==> src/rtl/pipeline_pkg.sv <==
// Shared pipeline definitions: datapath width, default reset/bubble values,
// fetch FSM encoding and small address helpers.
package pipeline_pkg;

  localparam int XLEN = 32;

  localparam logic [XLEN-1:0] RESET_PC_DEF  = 32'h0000_0000;
  localparam logic [XLEN-1:0] NOP_INSTR_DEF = 32'h0000_0000;

  typedef enum logic [1:0] {
    S_FETCH    = 2'd0,
    S_BUFFERED = 2'd1,
    S_DISCARD  = 2'd2
  } fetch_state_e;

  function automatic logic [XLEN-1:0] word_align(input logic [XLEN-1:0] a);
    return {a[XLEN-1:2], 2'b00};
  endfunction

endpackage

==> src/rtl/pipe_reg_ifid.sv <==
// IF/ID pipeline register: load a captured word, insert a bubble, or hold.
// The caller never asserts load and bubble together.
module pipe_reg_ifid
  import pipeline_pkg::*;
#(
  parameter logic [XLEN-1:0] NOP_INSTR = NOP_INSTR_DEF
) (
  input  logic            CLK,
  input  logic            RST,
  input  logic            i_load,
  input  logic            i_bubble,
  input  logic [XLEN-1:0] i_instr,
  input  logic [XLEN-1:0] i_pc4,
  output logic            o_valid,
  output logic [XLEN-1:0] o_instr,
  output logic [XLEN-1:0] o_pc4
);

  logic            r_valid;
  logic [XLEN-1:0] r_instr;
  logic [XLEN-1:0] r_pc4;

  always_ff @(posedge CLK or posedge RST) begin
    if (RST) begin
      r_valid <= 1'b0;
      r_instr <= NOP_INSTR;
      r_pc4   <= '0;
    end else if (i_load) begin
      r_valid <= 1'b1;
      r_instr <= i_instr;
      r_pc4   <= i_pc4;
    end else if (i_bubble) begin
      r_valid <= 1'b0;
      r_instr <= NOP_INSTR;
      r_pc4   <= '0;
    end
  end

  assign o_valid = r_valid;
  assign o_instr = r_instr;
  assign o_pc4   = r_pc4;

endmodule

==> src/rtl/fetch_stage.sv <==
// Instruction fetch: PC, request/ack handshake to instruction memory,
// one-entry skid buffer for words that arrive during stall/flush, and
// redirect handling that drops responses to abandoned requests.
module fetch_stage
  import pipeline_pkg::*;
#(
  parameter logic [XLEN-1:0] RESET_PC  = RESET_PC_DEF,
  parameter logic [XLEN-1:0] NOP_INSTR = NOP_INSTR_DEF
) (
  input  logic            CLK,
  input  logic            RST,
  input  logic            stall_i,
  input  logic            flush_i,
  input  logic            redirect_i,
  input  logic [XLEN-1:0] redirect_pc_i,
  output logic            imem_req_o,
  output logic [XLEN-1:0] imem_addr_o,
  input  logic            imem_ack_i,
  input  logic [XLEN-1:0] imem_rdata_i,
  output logic            ifid_valid_o,
  output logic [XLEN-1:0] ifid_instr_o,
  output logic [XLEN-1:0] ifid_pc4_o
);

  fetch_state_e    r_state, w_state_d;
  logic [XLEN-1:0] r_pc, w_pc_d;
  logic [XLEN-1:0] r_tgt, w_tgt_d;
  logic [XLEN-1:0] r_skid_instr, r_skid_pc4;

  logic            w_skid_we;
  logic            w_cap;
  logic            w_bubble;
  logic [XLEN-1:0] w_cap_instr, w_cap_pc4;
  logic [XLEN-1:0] w_pc4, w_redir;

  assign w_pc4   = r_pc + 32'd4;
  assign w_redir = word_align(redirect_pc_i);

  // Request is gated by reset so the bus goes idle immediately on assertion.
  assign imem_req_o  = !RST && (r_state != S_BUFFERED);
  assign imem_addr_o = word_align(r_pc);

  always_ff @(posedge CLK or posedge RST) begin
    if (RST) r_state <= S_FETCH;
    else     r_state <= w_state_d;
  end

  always_comb begin
    w_state_d   = r_state;
    w_pc_d      = r_pc;
    w_tgt_d     = r_tgt;
    w_skid_we   = 1'b0;
    w_cap       = 1'b0;
    w_cap_instr = imem_rdata_i;
    w_cap_pc4   = w_pc4;
    case (r_state)
      S_FETCH: begin
        if (redirect_i) begin
          if (imem_ack_i) begin
            w_pc_d = w_redir;
          end else begin
            w_tgt_d   = w_redir;
            w_state_d = S_DISCARD;
          end
        end else if (imem_ack_i) begin
          w_pc_d = w_pc4;
          if (stall_i || flush_i) begin
            w_skid_we = 1'b1;
            w_state_d = S_BUFFERED;
          end else begin
            w_cap = 1'b1;
          end
        end
      end
      S_BUFFERED: begin
        if (redirect_i) begin
          w_pc_d    = w_redir;
          w_state_d = S_FETCH;
        end else if (!stall_i && !flush_i) begin
          w_cap       = 1'b1;
          w_cap_instr = r_skid_instr;
          w_cap_pc4   = r_skid_pc4;
          w_state_d   = S_FETCH;
        end
      end
      S_DISCARD: begin
        // A redirect arriving with the stale ack is the newest target.
        if (imem_ack_i) begin
          w_pc_d    = redirect_i ? w_redir : r_tgt;
          w_state_d = S_FETCH;
        end else if (redirect_i) begin
          w_tgt_d = w_redir;
        end
      end
      default: w_state_d = S_FETCH;
    endcase
  end

  assign w_bubble = !w_cap && (flush_i || redirect_i || !stall_i);

  always_ff @(posedge CLK or posedge RST) begin
    if (RST) begin
      r_pc         <= RESET_PC;
      r_tgt        <= '0;
      r_skid_instr <= '0;
      r_skid_pc4   <= '0;
    end else begin
      r_pc  <= w_pc_d;
      r_tgt <= w_tgt_d;
      if (w_skid_we) begin
        r_skid_instr <= imem_rdata_i;
        r_skid_pc4   <= w_pc4;
      end
    end
  end

  pipe_reg_ifid #(
    .NOP_INSTR(NOP_INSTR)
  ) u_ifid (
    .CLK     (CLK),
    .RST     (RST),
    .i_load  (w_cap),
    .i_bubble(w_bubble),
    .i_instr (w_cap_instr),
    .i_pc4   (w_cap_pc4),
    .o_valid (ifid_valid_o),
    .o_instr (ifid_instr_o),
    .o_pc4   (ifid_pc4_o)
  );

endmodule

==> config.mk <==
export PLATFORM = ihp-sg13g2
export DESIGN_NAME = fetch_stage
export DESIGN_NICKNAME = d
export VERILOG_FILES = /design/src/rtl/pipeline_pkg.sv /design/src/rtl/pipe_reg_ifid.sv /design/src/rtl/fetch_stage.sv
export SDC_FILE = /design/constraint.sdc
export NUM_CORES = 1
export LEC_CHECK = 0
export BUFFER_PORTS_ARGS = -buffer_cell sg13g2_buf_2
export CAP_MARGIN = 20
export CORE_ASPECT_RATIO = 1.5
export CORE_UTILIZATION = 40
export CTS_BUF_LIST = sg13g2_buf_16
export CTS_CLUSTER_SIZE = 7
export DETAILED_ROUTE_END_ITERATION = 8
export GPL_TIMING_DRIVEN = 0
export PLACE_DENSITY_LB_ADDON = 0.25
export SLEW_MARGIN = 10
export SYNTH_ARGS = -nofsm -noshare
export SYNTH_HDL_FRONTEND = slang
export SYNTH_SLANG_ARGS = --single-unit
==> constraint.sdc <==
create_clock -name CLK -period 4.45 [get_ports CLK]
set_clock_uncertainty 0.05 [all_clocks]
set_input_delay 0.6675 -clock CLK [delete_from_list [all_inputs] [get_ports CLK]]
set_output_delay 0.6675 -clock CLK [all_outputs]
set_load 0.03 [all_outputs]
**Word-level counts from Yosys, hierarchy flattened**

Index checks and enable logic that the tools add are counted.

- Input port bits: 70
- Logic and storage cells: 79
- Register bits after elaboration: 195
- Output and inout bits: 98

- Muxes and demuxes: 40
- Eq/ne operators: 13
- $add $sub $neg: 1
- Reduce and logical (&&, ||, !) cells: 17

Operators by type and width:

| operator | number |
|---|---|
| $mux 32 | 18 |
| $pmux 32 s3 | 1 |
| $pmux 32 s2 | 1 |
| $add 32x3->32 const B | 1 |
| $mux 2 | 7 |
| $ne 2x2->1 const B | 6 |
| $ne 3x3->1 const B | 4 |
| $mux 1 | 11 |
| $reduce_and 4->1 | 2 |
| $pmux 2 s3 | 1 |
| $reduce_and 5->1 | 1 |
| $logic_not 1->1 | 4 |
| $reduce_bool 2->1 | 2 |
| $logic_and 1x1->1 | 3 |
| $logic_or 1x1->1 | 3 |
| $reduce_bool 3->1 | 1 |
| $eq 2x1->1 const B | 1 |
| $eq 2x2->1 const B | 1 |
| $logic_not 2->1 | 1 |
| $ne 2x1->1 const B | 1 |
| $pmux 1 s2 | 1 |

**Logic depth before layout (Yosys ltp)**

Gate-level depths: netlist of run 1.

- Depth in word-level cells: 9
- Gate-level depth with buffers: 9
- Gate-level depth less buffers: 5

**By module**

From an unflattened synthesis of run 1, not the netlist that was laid out.

- Cell total of the unflattened synthesis: 1,048
- Area total of the unflattened synthesis: 18,239.2 µm²

Modules (own cells, without submodules):

| module | sequential area each (µm²) | cells each | area each (µm²) | times used |
|---|---|---|---|---|
| fetch_stage | 6,368.5 | 800 | 13,291.3 | 1 |
| pipe_reg_ifid | 3,184.3 | 248 | 4,947.9 | 1 |

**Worst setup path after synthesis of run 1**

OpenSTA, ideal clock, no wires.

- Path type: input to register
- From: input redirect_i
- To: register r_skid_pc4[13]
- Cell stages on the path: 7
- Data arrival time: 1.523 ns
- Library setup time: 0.122 ns
- Buffers on the path: 4
- Path slack: 2.755 ns
- Required time: 4.278 ns
- Path through: buf_1 > or2_1 > buf_1 > nor3_1 > buf_2 > buf_2 > mux2_1

- Word-level cells in the longest chain between the ends: 2

Ends and longest elaborated chain:

| element | RTL line | RTL |
|---|---|---|
| start: declaration | fetch_stage.sv:14 | `input logic redirect_i,` |
| $mux 1 | fetch_stage.sv:58 | `if (redirect_i) begin` |
| $mux 1 | fetch_stage.sv:56 | `case (r_state)` |
| end signal: assignment | fetch_stage.sv:112 | `r_skid_pc4 <= w_pc4;` |
| end: declaration | fetch_stage.sv:28 | `logic [XLEN-1:0] r_skid_instr, r_skid_pc4;` |

No other way between the ends.
A chain may end at the register's enable or synchronous reset.

**Worst setup path in the final report of run 1**

- From: register r_state[0]
- To: register r_skid_pc4[8]

- Word-level cells in the longest chain between the ends: 2

Ends and longest elaborated chain:

| element | RTL line | RTL |
|---|---|---|
| start: declaration | fetch_stage.sv:25 | `fetch_state_e r_state, w_state_d;` |
| start signal: assignment | fetch_stage.sv:45 | `else r_state <= w_state_d;` |
| $logic_not 2->1 | fetch_stage.sv:56 |  |
| $mux 1 | fetch_stage.sv:56 |  |

No other way between the ends.

==> impl_metrics.yaml, run 1 <==
logic_synthesis:
  ys_types: 31
  yosys_warnings: 1
  seq_area_frac_synth_pct: 53.0
  avgSynthCellArea_um2: 17.1
  netlist_area_um2: 18000
  syn_inst: 1054
  ys_seq_elements: 195
clock_network:
  cts_buffers: 49
  clk_latency_ns: 0.29
  clock-sinks: 195
  root_buffer: "buf_16"
  cts_tree: "done"
  clock_path_buffers: 3
  clk_transition_reported_paths_ns: 0.02
  postCtsHoldBufs: 0
  ctsResizeCount: 0
  cts.htree.levels: 5
  cts_setup_buffers: 0
global_routing:
  first_global_vias: 8987
  overflow: 0
  grt_pass1_wl_um: 65500
  grt_usage_pct: 9.60
  antenna_found_initial: 0
  grt_max_degree: 17
routing:
  wl_um: 44300
  wl_metal3_um: 19200
  wl_metal2_um: 22600
  metal4_length_um: 2490
  drt_iter0_markers: 518
  drt_pass1_iterations: 4
  drcViolationCount: 0
  vias_per_cell: 6.47
  route.vias.total: 8838
  drtAntennaViolNets: 0
  post_drt_wl_per_cell_um: 32.5
timing:
  max_slew_margin_pct: 85.1
  drv_fanout: 1
  fin_setup_tns_ns: 0
  tightest_slew_ns: 0.373
  finalCritPeriodShare_pct: 47.7
  fin_ws_ns: 2.33
  rsz0062_at_grt: "false"
  setup_viol: 0
  fmax_ghz: 0.471
  maxSlewViolCount: 0
  hold_viol_final: 0
  period_needed_ns: 2.12
die:
  core_um2: 44400
  std_cell_rows: 68
  start_util_pct: 40.6
  die_y_um: 295
  io_pins: 168
  tap_cells: 0
  chipWidth_um: 208
  die-area_um2: 61400
critical_path:
  critPathMaxFanout: 8
  cpMostUsedCell: "buf_1"
  startpoint_type: "flip-flop"
  crit_type: "reg -> reg"
  required_ns: 4.57
  max_stage_delay_ns: 0.29
  crit_arrival_ns: 2.24
  cp_top_family: "buffers and inverters"
  crit_slowest_cell: "nor3_1"
  critical_path_buf_inv_count: 7
  cp-end-kind: "flip-flop"
  cp_cell_sequence: "buf_2 -> buf_1 -> nand2b_1 -> buf_1 -> nor3_1 -> buf_2 -> buf_1 -> buf_2 -> buf_1 -> mux2_1"
layout:
  fillers: 2534
  num_antenna_cells: 0
  syn2layout_area_growth_pct: 24.5
  drive_gt1_share_pct: 18.0
  nets: 1435
status:
  status: "finished with violations"
  violations: "max-fanout violations"
place:
  gp_congestion: 0.499
  place_ws_ns: 1.99
  dp.final_hpwl_um: 35400
  port_buffers: 162
pwr:
  total_power_mw: 5.83
  power_per_cell_area_nw_per_um2: 260
  max-vdd-ir-drop_uv: 2650
  power_leakage_nw: 1530
hold_path:
  hold_path.class: "reg -> reg"
job:
  maxCapViolCount: 0
[state kept, by name (all words and copies together) (netlist names)]
| name | flops |
|---|---|
| r_skid_instr | 32 |
| u_ifid.o_instr | 32 |
| r_skid_pc4 | 32 |
| u_ifid.o_valid | 1 |
| r_state | 2 |
| r_pc | 32 |
| u_ifid.o_pc4 | 32 |
| r_tgt | 32 |
[cells in the final DEF, fill, tap and decap left out]
master	Yosys	final
tielo	1	2
nor3_1	24	24
nand2b_1	6	6
nor3_2	3	3
and2_1	12	12
nor2b_1	10	10
nand2_1	94	94
a22oi_1	80	80
and4_1	4	4
o21ai_1	109	109
buf_8	7	7
nor4_2	3	3
xor2_1	2	2
nor2_2	2	2
xnor2_1	22	22
or2_1	3	3
and3_1	13	13
or4_1	3	3
nand3_1	15	15
a21o_1	9	9
buf_1	91	188
buf_16	0	49
dfrbpq_1	195	195
nor4_1	3	3
a221oi_1	5	5
inv_1	97	100
nand4_1	14	14
nor2_1	46	46
buf_4	3	3
mux2_1	89	89
buf_2	17	179
a21oi_1	72	72
[synth_stat cells]
master / n / area [um^2]
or2_1: 3 / 27.2
xnor2_1: 22 / 319
nor3_2: 3 / 49.0
nor4_2: 3 / 65.3
and2_1: 12 / 109
or4_1: 3 / 43.5
and4_1: 4 / 58.1
mux2_1: 89 / 1610
nand2_1: 94 / 682
and3_1: 13 / 165
nor2b_1: 10 / 90.7
nor4_1: 3 / 32.7
a22oi_1: 80 / 868
tielo: 1 / 7.26
buf_1: 91 / 660
inv_1: 97 / 528
a21oi_1: 72 / 653
nand4_1: 14 / 152
buf_2: 17 / 154
a221oi_1: 5 / 72.6
a21o_1: 9 / 114
buf_8: 7 / 165
dfrbpq_1: 195 / 9550
nand2b_1: 6 / 54.4
o21ai_1: 109 / 989
xor2_1: 2 / 29.0
nand3_1: 15 / 136
nor3_1: 24 / 218
nor2_1: 46 / 334
nor2_2: 2 / 21.8
buf_4: 3 / 43.5
[power breakdown]
part	switching, mW	internal, mW
Clock	0.639	1.60
Combinational	0.428	0.310
Sequential	0.119	2.73
Total	1.19	4.64
[cell families after synthesis]
group           share of synthesized area, %
compound gates                          15.0
simple gates                            12.4
buf+inv                                 8.61
flops                                   53.0
mux                                     8.97
xor+xnor                                1.93
other cells                           0.0403
[metrics by stage]
step	util [%]	std cells	hold WS (ns)	instance area, um^2
detailed placement	45.5	1314	0.224	20200
finish	50.5	1366	0.226	22400
floorplan	-	1055	0.205	18000
global route	50.5	1366	0.239	22400
CTS	50.5	1366	0.230	22400
global placement	43.9	1217	0.218	19500
[final timing paths]
kind | start | endpoint | slack (ns) | depth (start not counted)
max | r_state[0] | r_skid_pc4[8] | 2.33 | 10
min | r_tgt[0] | r_tgt[0] | 0.23 | 1
max reg2reg | r_state[0] | r_skid_pc4[8] | 2.33 | 10
min reg2reg | r_tgt[0] | r_tgt[0] | 0.23 | 1
max in group asynchronous | RST | r_skid_pc4[0] | 2.67 | 7
min in group asynchronous | RST | u_ifid.o_pc4[31] | 0.89 | 4
[layer usage]
| metal | vias up | global-route usage [%] | share of wire, % |
|---|---|---|---|
| Metal1 | 4387 | - | - |
| Metal2 | 4166 | 24.5 | 51 |
| Metal3 | 283 | 14.5 | 43 |
| Metal4 | 2 | 0.392 | 5.6 |
| Metal5 | - | 0 | 0.0023 |
[layout make-up]
type	instances	area, um^2	share of cell area, %
Clock inverter	3	16.3	0.0728
Sequential cell	195	9550	42.6
Clock buffer	49	2220	9.91
Buffer	118	1020	4.56
Multi-Input combinational cell	643	6900	30.8
Tie cell	2	14.5	0.0647
Inverter	97	528	2.35
Timing Repair Buffer	259	2170	9.69
No activity file was read; power rests on OpenSTA's default activity.
==> run 2: changes to the inputs <==
- clock period: 4.45 -> 1.75 ns (I/O delays scaled with it)
==> impl_metrics.yaml, run 2 (synthesis results as in run 1) <==
critical_path:
  ff2ff_path_depth: 10
  r2r_start: "r_state[0]"
  required_ns: 1.87
  cp-end-kind: "flip-flop"
  critPathMaxFanout: 8
  crit_type: "reg -> reg"
  r2r-end: "r_skid_pc4[13]"
  crit_arrival_ns: 1.76
  cp-startpoint: "r_state[0]"
  startpoint_type: "flip-flop"
  critical_path.endpoint: "r_skid_pc4[13]"
  rrSetupSlack_ns: 0.11
pwr:
  power_leakage_nw: 1520
  max-vdd-ir-drop_uv: 17900
  power_per_cell_area_nw_per_um2: 653
layout:
  seq_area_um2: 9550
  num_antenna_cells: 0
  fin_cells: 1381
  nets: 1450
  syn2layout_area_growth_pct: 26.3
  fillers: 2506
  multi_input_area_um2: 6950
  final_cell_mix: "203 x buf_2, 195 x dfrbpq_1, 165 x buf_1"
  final_common_cell: "buf_2"
  drive_gt1_share_pct: 21.2
die:
  die-area_um2: 61400
  core_um2: 44400
  die_y_um: 295
  std_cell_rows: 68
  tap_cells: 0
  chipWidth_um: 208
  start_util_pct: 40.6
  io_pins: 168
global_routing:
  overflow: 0
  grt_usage_pct: 9.65
  antenna_found_initial: 0
  grt_max_degree: 17
  first_global_vias: 9013
  grt_pass1_wl_um: 65700
place:
  place_ws_ns: -0.432
  dp_cells: 1313
  dp.final_hpwl_um: 35300
  port_buffers: 162
  gp_congestion: 0.505
clock_network:
  clk_transition_reported_paths_ns: 0.02
  clock_path_buffers: 3
  cts_buffers: 49
  clk_latency_ns: 0.29
  cts_tree: "done"
  root_buffer: "buf_16"
  postCtsHoldBufs: 0
  clock-sinks: 195
  cts.htree.levels: 5
routing:
  drt_iter0_markers: 435
  route.vias.total: 8877
  wl_um: 45000
  drt_pass1_iterations: 5
  vias_per_cell: 6.43
  post_drt_wl_per_cell_um: 32.6
  drcViolationCount: 0
  drtAntennaViolNets: 0
timing:
  finalCritPeriodShare_pct: 93.9
  maxSlewViolCount: 0
  max_slew_margin_pct: 87.1
  period_needed_ns: 1.64
  fin_ws_ns: 0.108
  hold_viol_final: 0
  tightest_slew_ns: 0.324
  setup_viol: 0
  fmax_ghz: 0.609
  drv_fanout: 1
status:
  status: "finished with violations"
  violations: "max-fanout violations"
job:
  maxCapViolCount: 0
hold_path:
  hold_path_depth: 3
  hold_path.class: "in -> reg"
==> run 2: changes by cell type in the layout (fill, tap and decap cells not counted), sizes merged <==
cell	before	now
buf	426	441
==> run 2: report_power, final <==
part	switching, mW	internal (mW)
clock network	1.62	4.06
logic	1.09	0.818
registers	0.316	6.94
==> run 2: final cells by class <==
class	count	area share, %
repair buffers	276	10.7
clock inverters	3	0.0718
inverters	97	2.35
tie cells	2	0.0638
multi-input cells	643	30.6
plain buffers	116	4.52
flip-flops and latches	195	42.0
clock buffers	49	9.77
==> run 2: repair_timing <==
action                                  in CTS  in global routing
pin swaps                                    8                 10
cloned                                       0                  0
endpoints found under the setup margin     131                138
resized for setup                           22                 34
setup buffers                                8                 10
==> run 2: critical path, cell delays in order, from the launching register on <==
cell and delay [ns]:
dfrbpq_1 0.18, buf_2 0.10, buf_2 0.13, nand2b_1 0.10, buf_2 0.12, nor3_2 0.13, buf_2 0.14, buf_4 0.13
buf_2 0.11, buf_4 0.15, mux2_1 0.17
==> run 2: worst min-delay path by stage <==
stage                     startpoint               end  slack (ns)
global route        imem_rdata_i[25]  r_skid_instr[25]        0.08
floorplan                   r_tgt[0]          r_tgt[0]        0.20
CTS                 imem_rdata_i[18]  r_skid_instr[18]        0.07
global placement            r_tgt[0]          r_tgt[0]        0.22
detailed placement          r_tgt[1]          r_tgt[1]        0.22
finish              redirect_pc_i[8]          r_tgt[8]        0.12
==> run 2: metal layers <==
metal	wire length, um	part of all wire [%]	track usage (%)	vias up
Metal4	2460	5.5	0.592	0
Metal2	23400	52	24.6	4179
Metal5	0	0	0	-
Metal3	19200	43	14.4	283
Metal1	-	-	-	4415
==> run 2: metrics by stage <==
step | util (%) | instance area [um^2] | hold WS (ns) | power, mW | setup TNS [ns]
floorplan | - | 18000 | 0.205 | 8.47 | 0
global placement | 43.9 | 19500 | 0.217 | 9.06 | -19.04
detailed placement | 45.5 | 20200 | 0.220 | 9.16 | -28.32
CTS | 50.8 | 22600 | 0.0716 | 14.9 | -0.0352
global route | 51.2 | 22700 | 0.0790 | 15.3 | -0.00269
finish | 51.2 | 22700 | 0.118 | 14.9 | 0
==> run 3: changes to the inputs <==
- clock period: 1.75 -> 1.7 ns (I/O delays scaled with it)
==> impl_metrics.yaml, run 3 (synthesis results as in run 1) <==
status:
  status: "finished with violations"
  violations: "max-fanout violations"
critical_path:
  startpoint_type: "flip-flop"
  critPathMaxFanout: 8
  crit_slowest_cell: "nor3_2"
  critical_path_buf_inv_count: 4
  max_stage_delay_ns: 0.19
  cpMostUsedCell: "buf_2"
  cp-end-kind: "flip-flop"
  cp_top_family: "buffers and inverters"
  required_ns: 1.81
  cp_cell_sequence: "buf_2 -> buf_2 -> and2_1 -> nor3_2 -> buf_1 -> buf_2 -> a22oi_1 -> a21oi_1 -> a221oi_1"
  crit_arrival_ns: 1.76
  crit_type: "reg -> reg"
die:
  chipWidth_um: 208
  core_um2: 44400
  die-area_um2: 61400
  start_util_pct: 40.6
  tap_cells: 0
  io_pins: 168
  die_y_um: 295
  std_cell_rows: 68
routing:
  wl_um: 44800
  post_drt_wl_per_cell_um: 32.4
  vias_per_cell: 6.43
  drt_pass1_iterations: 4
  drt_iter0_markers: 503
  route.vias.total: 8888
  drcViolationCount: 0
  drtAntennaViolNets: 0
clock_network:
  clk_transition_reported_paths_ns: 0.02
  clk_latency_ns: 0.29
  clock-sinks: 195
  cts.htree.levels: 5
  cts_buffers: 49
  cts_tree: "done"
  root_buffer: "buf_16"
  postCtsHoldBufs: 0
  clock_path_buffers: 3
layout:
  nets: 1452
  syn2layout_area_growth_pct: 26.7
  fin_area_um2: 22800
  num_antenna_cells: 0
  final_common_cell: "buf_2"
  final_cell_mix: "208 x buf_2, 194 x dfrbpq_1, 158 x buf_1"
  utilization_pct: 51.4
  drive_gt1_share_pct: 21.9
pwr:
  max-vdd-ir-drop_uv: 10600
  switchingPower_mw: 3.11
  p_seq_share_pct: 48.9
  p_sw_share_pct: 20.4
  p_int_mw: 12.2
  comb_power_share_pct: 12.9
  power_leakage_nw: 1510
  pwr-share-clk_pct: 38.2
  power_per_cell_area_nw_per_um2: 670
place:
  port_buffers: 162
  gp_congestion: 0.505
  dp.final_hpwl_um: 35300
  place_area_um2: 20200
timing:
  finalCritPeriodShare_pct: 97.1
  tightest_slew_ns: 0.303
  period_needed_ns: 1.65
  hold_viol_final: 0
  maxSlewViolCount: 0
  drv_fanout: 1
  max_slew_margin_pct: 87.9
  fmax_ghz: 0.606
  hold_ws_ns: 0.109
  setup_viol: 0
hold_path:
  hold_path.class: "in -> reg"
global_routing:
  grt_pass1_wl_um: 65600
  antenna_found_initial: 0
  grt_usage_pct: 9.64
  grt_max_degree: 17
  overflow: 0
  first_global_vias: 9026
job:
  maxCapViolCount: 0
## run 3: routing by layer
layer   vias up  wire, um  global-route usage [%]
Metal1     4416         -                       -
Metal2     4160     23100                    24.6
Metal3      310     19100                    14.4
Metal4        2      2590                   0.585
Metal5        -        20                       0
## run 3: cell type report
cell class	instances	area, um^2
plain buffers	113	1010
clock buffers	49	2220
clock inverters	3	16.3
fillers	2492	21600
inverters	97	533
multi-input cells	643	6950
flip-flops and latches	195	9550
tie cells	2	14.5
repair buffers	281	2520
## run 3: path summary, 6_finish.rpt
check	start	to	slack (ns)	cells past startpoint
worst max register to register	r_state[0]	r_pc[20]	0.05	9
worst min-delay path	redirect_pc_i[8]	r_tgt[8]	0.11	3
worst min register to register	r_tgt[1]	r_tgt[1]	0.22	1
worst max-delay path	r_state[0]	r_pc[20]	0.05	9
min in group asynchronous	RST	u_ifid.o_pc4[29]	0.54	4
max in group asynchronous	RST	u_ifid.o_instr[28]	0.22	7
## run 3: power by group through the flow
| stage | clock network (mW) | logic [mW] | registers [mW] |
|---|---|---|---|
| final | 5.84 | 1.97 | 7.48 |
| after global routing | 6.07 | 2.16 | 7.54 |
| after CTS | 5.89 | 1.96 | 7.46 |
| after detailed placement | 0 | 1.92 | 7.51 |
| after global placement | 0 | 1.83 | 7.50 |
| after floorplan | 0 | 1.27 | 7.45 |
## run 3: timing repair
| item | in CTS | in global routing |
|---|---|---|
| endpoints found under the setup margin | 140 | 147 |
| setup buffers | 10 | 13 |
| gates cloned | 0 | 0 |
| resized for setup | 32 | 39 |
| pin swaps | 10 | 17 |
## run 3: worst reg2reg max path, stage by stage (launching register included)
cell	delay, ns
dfrbpq_1	0.18
buf_2	0.10
buf_2	0.12
and2_1	0.12
nor3_2	0.19
buf_1	0.17
buf_2	0.18
a22oi_1	0.19
a21oi_1	0.15
a221oi_1	0.06
## run 3: per-stage QoR
step           std cells  power (mW)  setup TNS, ns  setup WS (ns)
2_1_floorplan       1055        8.72              0          0.332
3_3_place_gp        1217        9.32         -27.77         -0.251
3_5_place_dp        1313        9.43         -35.80         -0.482
4_1_cts             1375        15.3              0       0.000916
5_1_grt             1383        15.8        -0.0203        -0.0109
6_report            1383        15.3              0         0.0500
